===== src/rtl/hazard_scoreboard.sv =====
// rtl/hazard_scoreboard.sv - load-use hazard detection with stall/flush control and event counters
module hazard_scoreboard #(
  parameter int CNT_W  = 16,
  parameter int REG_AW = 5
) (
  input  logic              clk,
  input  logic              reset,
  input  logic              id_valid,
  input  logic [REG_AW-1:0] id_rs1,
  input  logic [REG_AW-1:0] id_rs2,
  input  logic              id_uses_rs2,
  input  logic [REG_AW-1:0] id_rd,
  input  logic              id_regwrite,
  input  logic              id_memread,
  input  logic              ex_branch_taken,
  output logic              stall,
  output logic              pc_write,
  output logic              if_id_write,
  output logic              id_ex_flush,
  output logic              if_id_flush,
  output logic [REG_AW-1:0] ex_mem_rd_q,
  output logic [REG_AW-1:0] mem_wb_rd_q,
  output logic [CNT_W-1:0]  stall_count,
  output logic [CNT_W-1:0]  flush_count
);

  typedef struct packed {
    logic              valid;
    logic [REG_AW-1:0] rd;
    logic              regwrite;
    logic              memread;
  } slot_t;

  localparam logic [CNT_W-1:0] CNT_MAX = '1;

  slot_t            ex_q, mem_q, wb_q;
  slot_t            ex_d;
  logic             haz;
  logic             flush_ex;
  logic [CNT_W-1:0] stall_cnt_q, flush_cnt_q;

  // A load in EX whose result an ID source needs cannot be forwarded in time.
  always_comb begin
    haz = id_valid & ex_q.valid & ex_q.memread & ex_q.regwrite & (ex_q.rd != '0) &
          ((ex_q.rd == id_rs1) | (id_uses_rs2 & (ex_q.rd == id_rs2)));
  end

  // A taken branch wins over a stall: the ID instruction is wrong-path and gets squashed.
  assign stall       = haz & ~ex_branch_taken & ~reset;
  assign pc_write    = ~stall;
  assign if_id_write = ~stall;
  assign flush_ex    = stall | (ex_branch_taken & ~reset);
  assign id_ex_flush = flush_ex;
  assign if_id_flush = ex_branch_taken & ~reset;

  assign ex_mem_rd_q = (~reset & mem_q.valid & mem_q.regwrite) ? mem_q.rd : '0;
  assign mem_wb_rd_q = (~reset & wb_q.valid & wb_q.regwrite) ? wb_q.rd : '0;
  assign stall_count = reset ? '0 : stall_cnt_q;
  assign flush_count = reset ? '0 : flush_cnt_q;

  // Next EX slot: the ID instruction, or a bubble when ID is empty or flushed.
  always_comb begin
    ex_d = '0;
    if (id_valid & ~flush_ex) begin
      ex_d.valid    = 1'b1;
      ex_d.rd       = id_rd;
      ex_d.regwrite = id_regwrite;
      ex_d.memread  = id_memread;
    end
  end

  // Advance the shadow pipeline and bump the saturating event counters.
  always_ff @(posedge clk) begin
    if (reset) begin
      ex_q        <= '0;
      mem_q       <= '0;
      wb_q        <= '0;
      stall_cnt_q <= '0;
      flush_cnt_q <= '0;
    end else begin
      wb_q  <= mem_q;
      mem_q <= ex_q;
      ex_q  <= ex_d;
      if (stall && (stall_cnt_q != CNT_MAX)) begin
        stall_cnt_q <= stall_cnt_q + CNT_W'(1);
      end
      if (ex_branch_taken && (flush_cnt_q != CNT_MAX)) begin
        flush_cnt_q <= flush_cnt_q + CNT_W'(1);
      end
    end
  end

endmodule


===== config.mk =====
export PLATFORM = ihp-sg13g2
export DESIGN_NAME = hazard_scoreboard
export DESIGN_NICKNAME = d
export VERILOG_FILES = /design/src/rtl/hazard_scoreboard.sv
export SDC_FILE = /design/constraint.sdc
export NUM_CORES = 1
export LEC_CHECK = 0
export ABC_AREA = 1
export BUFFER_PORTS_ARGS = -buffer_cell sg13g2_buf_2
export CORE_AREA = 20 20 98 178
export DETAILED_ROUTE_END_ITERATION = 6
export DIE_AREA = 0 0 118 198
export HOLD_SLACK_MARGIN = 0.12
export PLACE_DENSITY = 0.68
export RECOVER_POWER = 100
export SETUP_SLACK_MARGIN = 0.02
export SLEW_MARGIN = 40
export SYNTH_ARGS = -nofsm -noshare
export SYNTH_HDL_FRONTEND = slang
export SYNTH_SLANG_ARGS = --single-unit

===== constraint.sdc =====
create_clock -name clk -period 2.25 [get_ports clk]
set_input_delay 0.1125 -clock clk [delete_from_list [all_inputs] [get_ports clk]]
set_output_delay 0.1125 -clock clk [all_outputs]
set_load 0.05 [all_outputs]

==> results of run 1 <==
report_power, final:
| group | switching [mW] | internal [mW] | total, mW |
|---|---|---|---|
| combinational | 0.0792 | 0.0521 | 0.131 |
| clock | 0.227 | 0.297 | 0.525 |
| sequential | 0.0115 | 1.32 | 1.34 |
registers in the layout, indices dropped and copies added (netlist names):
name	flops
stall_cnt_q	16
ex_q	8
wb_q	7
mem_q	7
flush_cnt_q	16
worst reg2reg max path: cells and delay by family (launching register included):
family	cells	stage delay, ps
AND/OR/NAND/NOR	10	1470
flip-flops	1	240
buffers and inverters	2	230
Yosys cell counts, drive strengths merged:
cell | n | area share
nand4 | 7 | 0.014
nor4 | 1 | 0.0020
nor2b | 31 | 0.053
a21o | 1 | 0.0024
dfrbpq | 54 | 0.50
o21ai | 12 | 0.020
and2 | 4 | 0.0068
nand3b | 1 | 0.0024
a22oi | 2 | 0.0041
a21oi | 15 | 0.030
buf | 15 | 0.029
nand2 | 37 | 0.058
nand3 | 22 | 0.038
inv | 41 | 0.045
nor3 | 9 | 0.021
nand2b | 5 | 0.0085
tiehi | 1 | 0.0014
xnor2 | 14 | 0.038
nor2 | 84 | 0.13
xor2 | 1 | 0.0027
per-stage QoR:
step	hold slack, ps	power, mW	util	worst slack [ps]	instance area, um2
floorplan	202.6	1.435	-	673.8	5704
global placement	252.5	1.472	0.5223	349.6	6294
detailed placement	258.4	1.474	0.5223	284.5	6294
CTS	191.5	2.015	0.5516	270.6	6648
global route	199.7	2.059	0.5411	55.29	6521
finish	196.1	1.991	0.5411	204.0	6521
how the worst max path moves through the flow:
stage / cells past startpoint / to / start / slack (ps)
after floorplan: 11 / flush_cnt_q[10] / flush_cnt_q[0] / 670
after global placement: 12 / flush_cnt_q[5] / flush_cnt_q[0] / 350
final: 12 / flush_cnt_q[5] / flush_cnt_q[0] / 200
after detailed placement: 12 / flush_cnt_q[6] / flush_cnt_q[0] / 280
after global routing: 14 / stall_cnt_q[3] / stall_cnt_q[2] / 60
after CTS: 12 / flush_cnt_q[6] / flush_cnt_q[0] / 270
logic make-up (layout without fill, tap and decap cells):
| logic type | after synthesis | in the layout | share of synthesized area |
|---|---|---|---|
| compound gates | 30 | 30 | 0.05660 |
| xor+xnor | 15 | 15 | 0.04093 |
| buf+inv | 56 | 145 | 0.07367 |
| flops | 54 | 54 | 0.4973 |
| other cells | 1 | 54 | 0.001364 |
| simple gates | 201 | 201 | 0.3302 |
final cells by class:
type	instances	area, um2	share of cell area
clock buffers	9	212.3	0.03255
clock inverters	2	10.89	0.001669
inverters	41	239.5	0.03673
multi-input cells	246	2235	0.3428
flip-flops and latches	54	2645	0.4057
tie cells	54	391.9	0.06010
repair buffers	93	785.6	0.1205
per-layer routing:
layer / up-vias / GRT usage / share of wire
Metal1: 1390 / - / -
Metal2: 977 / 0.1774 / 0.62
Metal3: 34 / 0.07496 / 0.35
Metal4: 0 / 0.003470 / 0.026
Metal5: - / 0 / 0
==> results.yml, run 1 <==
outcome:
  outcome: "completed"
clocking:
  cts-root-buf: "buf_8"
  clk_pin_slew_ps: 30
  cts_buffer_depth: 2
  cts_resized: 0
  cts_tree: "done"
  cts_hold_buf: 8
  cts_buffers: 9
  htree_levels: 3
  cts.sinks: 54
  cts_setup_buffers: 0
  clock_latency_ps: 180
drt:
  drt_iter0_drc: 85
  vias: 2401
  remaining_drc_errors: 0
  wl_metal2_um: 5988
  routedWlPerCell_um: 19.35
  wl_metal4_um: 253
  wirelength_um: 9657
  ant_nets: 0
  vias_per_cell: 4.812
  firstDrtPassIters: 4
  metal3_length_um: 3416
worst_setup_path:
  critical_path.slowest_cell: "dfrbpq_1"
  crit_arrival_ps: 2110
  setup.worst_path.end_class: "flip-flop"
  regToRegSetupSlack_ps: 200
  crit_required_ps: 2310
  path_buf_inv: 2
  path_cells: "nand2_2, nor3_2, nand4_1, nor3_2, nand4_1, nor3_1, nand3_1, nand2_2, inv_8, buf_1, nor2_1, nor2_2"
  r2r-start: "flush_cnt_q[0]"
  path_delay_family: "simple AND/OR/NAND/NOR gates"
  critPathKind: "flip-flop to flip-flop"
  crit_path_start_kind: "flip-flop"
  crit_fanout: 7
  critPathMaxStageDelay_ps: 240
  reg2reg_depth: 12
  r2r_end: "flush_cnt_q[5]"
timing:
  slew-limit-headroom: 0.8736
  skew_ps: 4.554
  fmax_mhz: 488.8
  fanout_violations: 0
  period_minus_slack_ps: 2046
  tns_ps: 0
  finalHoldViolCount: 0
  rsz0062_at_grt: "false"
  drv_slew: 0
  setup_viol: 0
  fin_crit_sh: 0.9093
  worst_pin_slew_ps: 316.9
layout:
  final_nets: 521
  nFillCells: 739
  layout_common_cells: "72 x nor2_1, 64 x buf_1, 54 x dfrbpq_1, 54 x tiehi, 40 x inv_1"
  stdcell_count: 499
  syn2layout_area_growth_pct: 22.58
  final_common_cell: "nor2_1"
  n_antenna_cell: 0
  drive_gt1_frac: 0.1222
floorplanning:
  nWellTaps: 0
  die_height_um: 198
  ios: 69
  start_util: 0.4414
  fp-row-count: 41
  die_area_um2: 23360
  dieWidth_um: 118
  coreArea_um2: 12050
grt:
  globalRoute.totalOverflow: 0
  grt_start_max_net_pins: 9
  antenna_found_initial: 0
  grt_pass1_wl_um: 15500
  grt_pass1_vias: 2413
  track_usage: 0.06044
synth:
  avgSynthCellArea_um2: 14.90
  seq_area_frac_synth: 0.4973
  syn_area_um2: 5320
  synth-seq-cells: 54
  synthesis.instances: 357
  synth_cell_type_count: 29
  yosysWarnings: 1
placed_design:
  hpwl_um: 7931
  place_inst: 480
  gp_congestion: 0.5483
  numPortBuffers: 68
hold_path:
  holdPathStages: 3
  hold_start: "ex_branch_taken"
  whs_endpoint: "flush_cnt_q[12]"
  hp-class: "input port to flip-flop"
pwr:
  p_leak_nw: 364.2
  ir_drop_mv: 4.392
  p_per_area_nw_per_um2: 305.4
run:
  max-cap-violations: 0
(Power assumes the default switching activity.)
==> run 2: changes to the inputs <==
- CELL_PAD_IN_SITES_DETAIL_PLACEMENT: not set -> 1
- CELL_PAD_IN_SITES_GLOBAL_PLACEMENT: not set -> 1
- CORE_AREA: 20 20 98 178 -> 20 20 100 182
- DIE_AREA: 0 0 118 198 -> 0 0 120 202
- PLACE_DENSITY: 0.68 -> not set
- PLACE_DENSITY_LB_ADDON: not set -> 0.1
==> run 2 against run 1 <==
Against the previous run: critical path depth stayed put; critical endpoint is now flush_cnt_q[6]; register-to-register slack better by 60 ps; sequential share of layout area about the same; maximum frequency is 3.1% higher; largest power group unchanged; utilization decreased by 2.5 points; routed wire length rose by 16%.
==> results.yml, run 2 (same netlist as run 1, synthesis figures left out) <==
worst_setup_path:
  setup.worst_path.end_class: "flip-flop"
  crit_path_start_kind: "flip-flop"
  crit_required_ps: 2310
  reg2reg_depth: 12
  critical_path.slowest_cell: "dfrbpq_1"
  crit_fanout: 6
  path_cells: "nand2_2, nor3_2, nand4_1, nor3_2, nand4_1, nor3_2, nand3_1, nand2_1, inv_8, buf_1, nor2_1, nor2_2"
  crit_arrival_ps: 2050
  crit_path_frequent_cell: "nor3_2"
  r2r-start: "flush_cnt_q[0]"
  critPathMaxStageDelay_ps: 240
  regToRegSetupSlack_ps: 270
  critPathKind: "flip-flop to flip-flop"
  r2r_end: "flush_cnt_q[6]"
timing:
  period_minus_slack_ps: 1985
  tns_ps: 0
  finalHoldViolCount: 0
  worst_pin_slew_ps: 334.5
  setup_viol: 0
  rsz0062_at_grt: "false"
  fin_crit_sh: 0.8822
  drv_slew: 0
  fmax_mhz: 503.8
  fanout_violations: 0
  slew-limit-headroom: 0.8666
  whs_ps: 208.3
  skew_ps: 2.815
floorplanning:
  coreArea_um2: 12650
  ios: 69
  die_height_um: 202
  nWellTaps: 0
  dieWidth_um: 120
  fp-row-count: 42
  start_util: 0.4205
  die_area_um2: 24240
drt:
  firstDrtPassIters: 4
  routedWlPerCell_um: 22.31
  vias: 2427
  drt_iter0_drc: 62
  remaining_drc_errors: 0
  wirelength_um: 11180
  ant_nets: 0
  vias_per_cell: 4.844
layout:
  final_util: 0.5159
  drive_gt1_frac: 0.1198
  syn2layout_area_growth_pct: 22.68
  final_nets: 523
  reg_top3: "flush_cnt_q x16, stall_cnt_q x16, ex_q x8"
  final_common_cell: "nor2_1"
  layout_common_cells: "72 x nor2_1, 67 x buf_1, 54 x dfrbpq_1, 54 x tiehi, 40 x inv_1"
  n_antenna_cell: 0
clocking:
  clock_latency_ps: 180
  cts_tree: "done"
  clk_pin_slew_ps: 30
  cts_buffers: 9
  cts.sinks: 54
  htree_levels: 3
  cts_resized: 0
  cts_buffer_depth: 2
  cts-root-buf: "buf_8"
grt:
  track_usage: 0.06733
  antenna_found_initial: 0
  grt_pass1_wl_um: 17850
  grt_start_max_net_pins: 9
  globalRoute.totalOverflow: 0
  grt_pass1_vias: 2653
hold_path:
  whs_endpoint: "flush_cnt_q[14]"
  hp-class: "input port to flip-flop"
  hold_start: "ex_branch_taken"
  holdPathStages: 4
placed_design:
  numPortBuffers: 68
  gp_congestion: 0.5269
  hpwl_um: 9113
pwr:
  p_per_area_nw_per_um2: 306.4
  p_leak_nw: 362.0
  ir_drop_mv: 3.704
run:
  max-cap-violations: 0
outcome:
  outcome: "completed"
==> run 2: changes by cell type in the layout (fill, tap and decap cells not counted) <==
cell / before / now
nor3_2: 2 / 3
nor3_1: 7 / 6
dlygate4sd3_1: 8 / 7
nand2_1: 27 / 29
buf_1: 64 / 67
nand2_2: 10 / 8
==> run 2: final cells by class <==
cell class                      instances  area [um2]
Fill cell                             920        6124
Sequential cell                        54        2645
Multi-Input combinational cell        246        2235
Timing Repair Buffer                   95       791.1
Tie cell                               54       391.9
Inverter                               41       239.5
Clock buffer                            9       212.3
Clock inverter                          2       10.89
==> run 2: timing repair <==
action                                  4_1_cts  5_1_grt
endpoints found under the setup margin        0        6
hold buffers                                  7        0
setup buffers                                 0        1
hold endpoints to repair                      7        0
==> run 2: metrics by stage <==
step	power, mW	cell area (um2)	setup slack, ps	instances
after floorplan	1.435	5704	673.8	410
after global placement	1.475	6309	261.7	482
after detailed placement	1.478	6309	226.4	482
after CTS	2.024	6646	189.0	500
after global routing	2.071	6526	48.31	501
final	2.000	6526	265.1	501
==> run 2: layer usage <==
metal   routed length (um)  vias to the layer above  GRT usage
Metal1                   -                     1392          -
Metal2                7303                     1019     0.2033
Metal3                3796                       16    0.07977
Metal4                  78                        0          0
Metal5                   0                        -          0
==> run 2: worst max path at each step <==
stage	from	endpoint	slack [ps]	cells after the start
final	flush_cnt_q[0]	flush_cnt_q[6]	270	12
after global routing	stall_cnt_q[1]	stall_cnt_q[3]	50	14
after CTS	flush_cnt_q[1]	flush_cnt_q[7]	190	12
after detailed placement	flush_cnt_q[0]	flush_cnt_q[3]	230	12
after global placement	flush_cnt_q[0]	flush_cnt_q[7]	260	12
after floorplan	flush_cnt_q[0]	flush_cnt_q[10]	670	11
==> run 2: report_power, final <==
part | internal (mW) | switching (mW)
clock | 0.297 | 0.233
sequential | 1.32 | 0.0113
combinational | 0.0514 | 0.0829
==> run 2: worst max-delay path, delay by kind of cell, from the launching register on <==
kind,cells,cell delay [ps]
DFF,1,240
buffers and inverters,2,200
and+or+nand+nor,10,1410
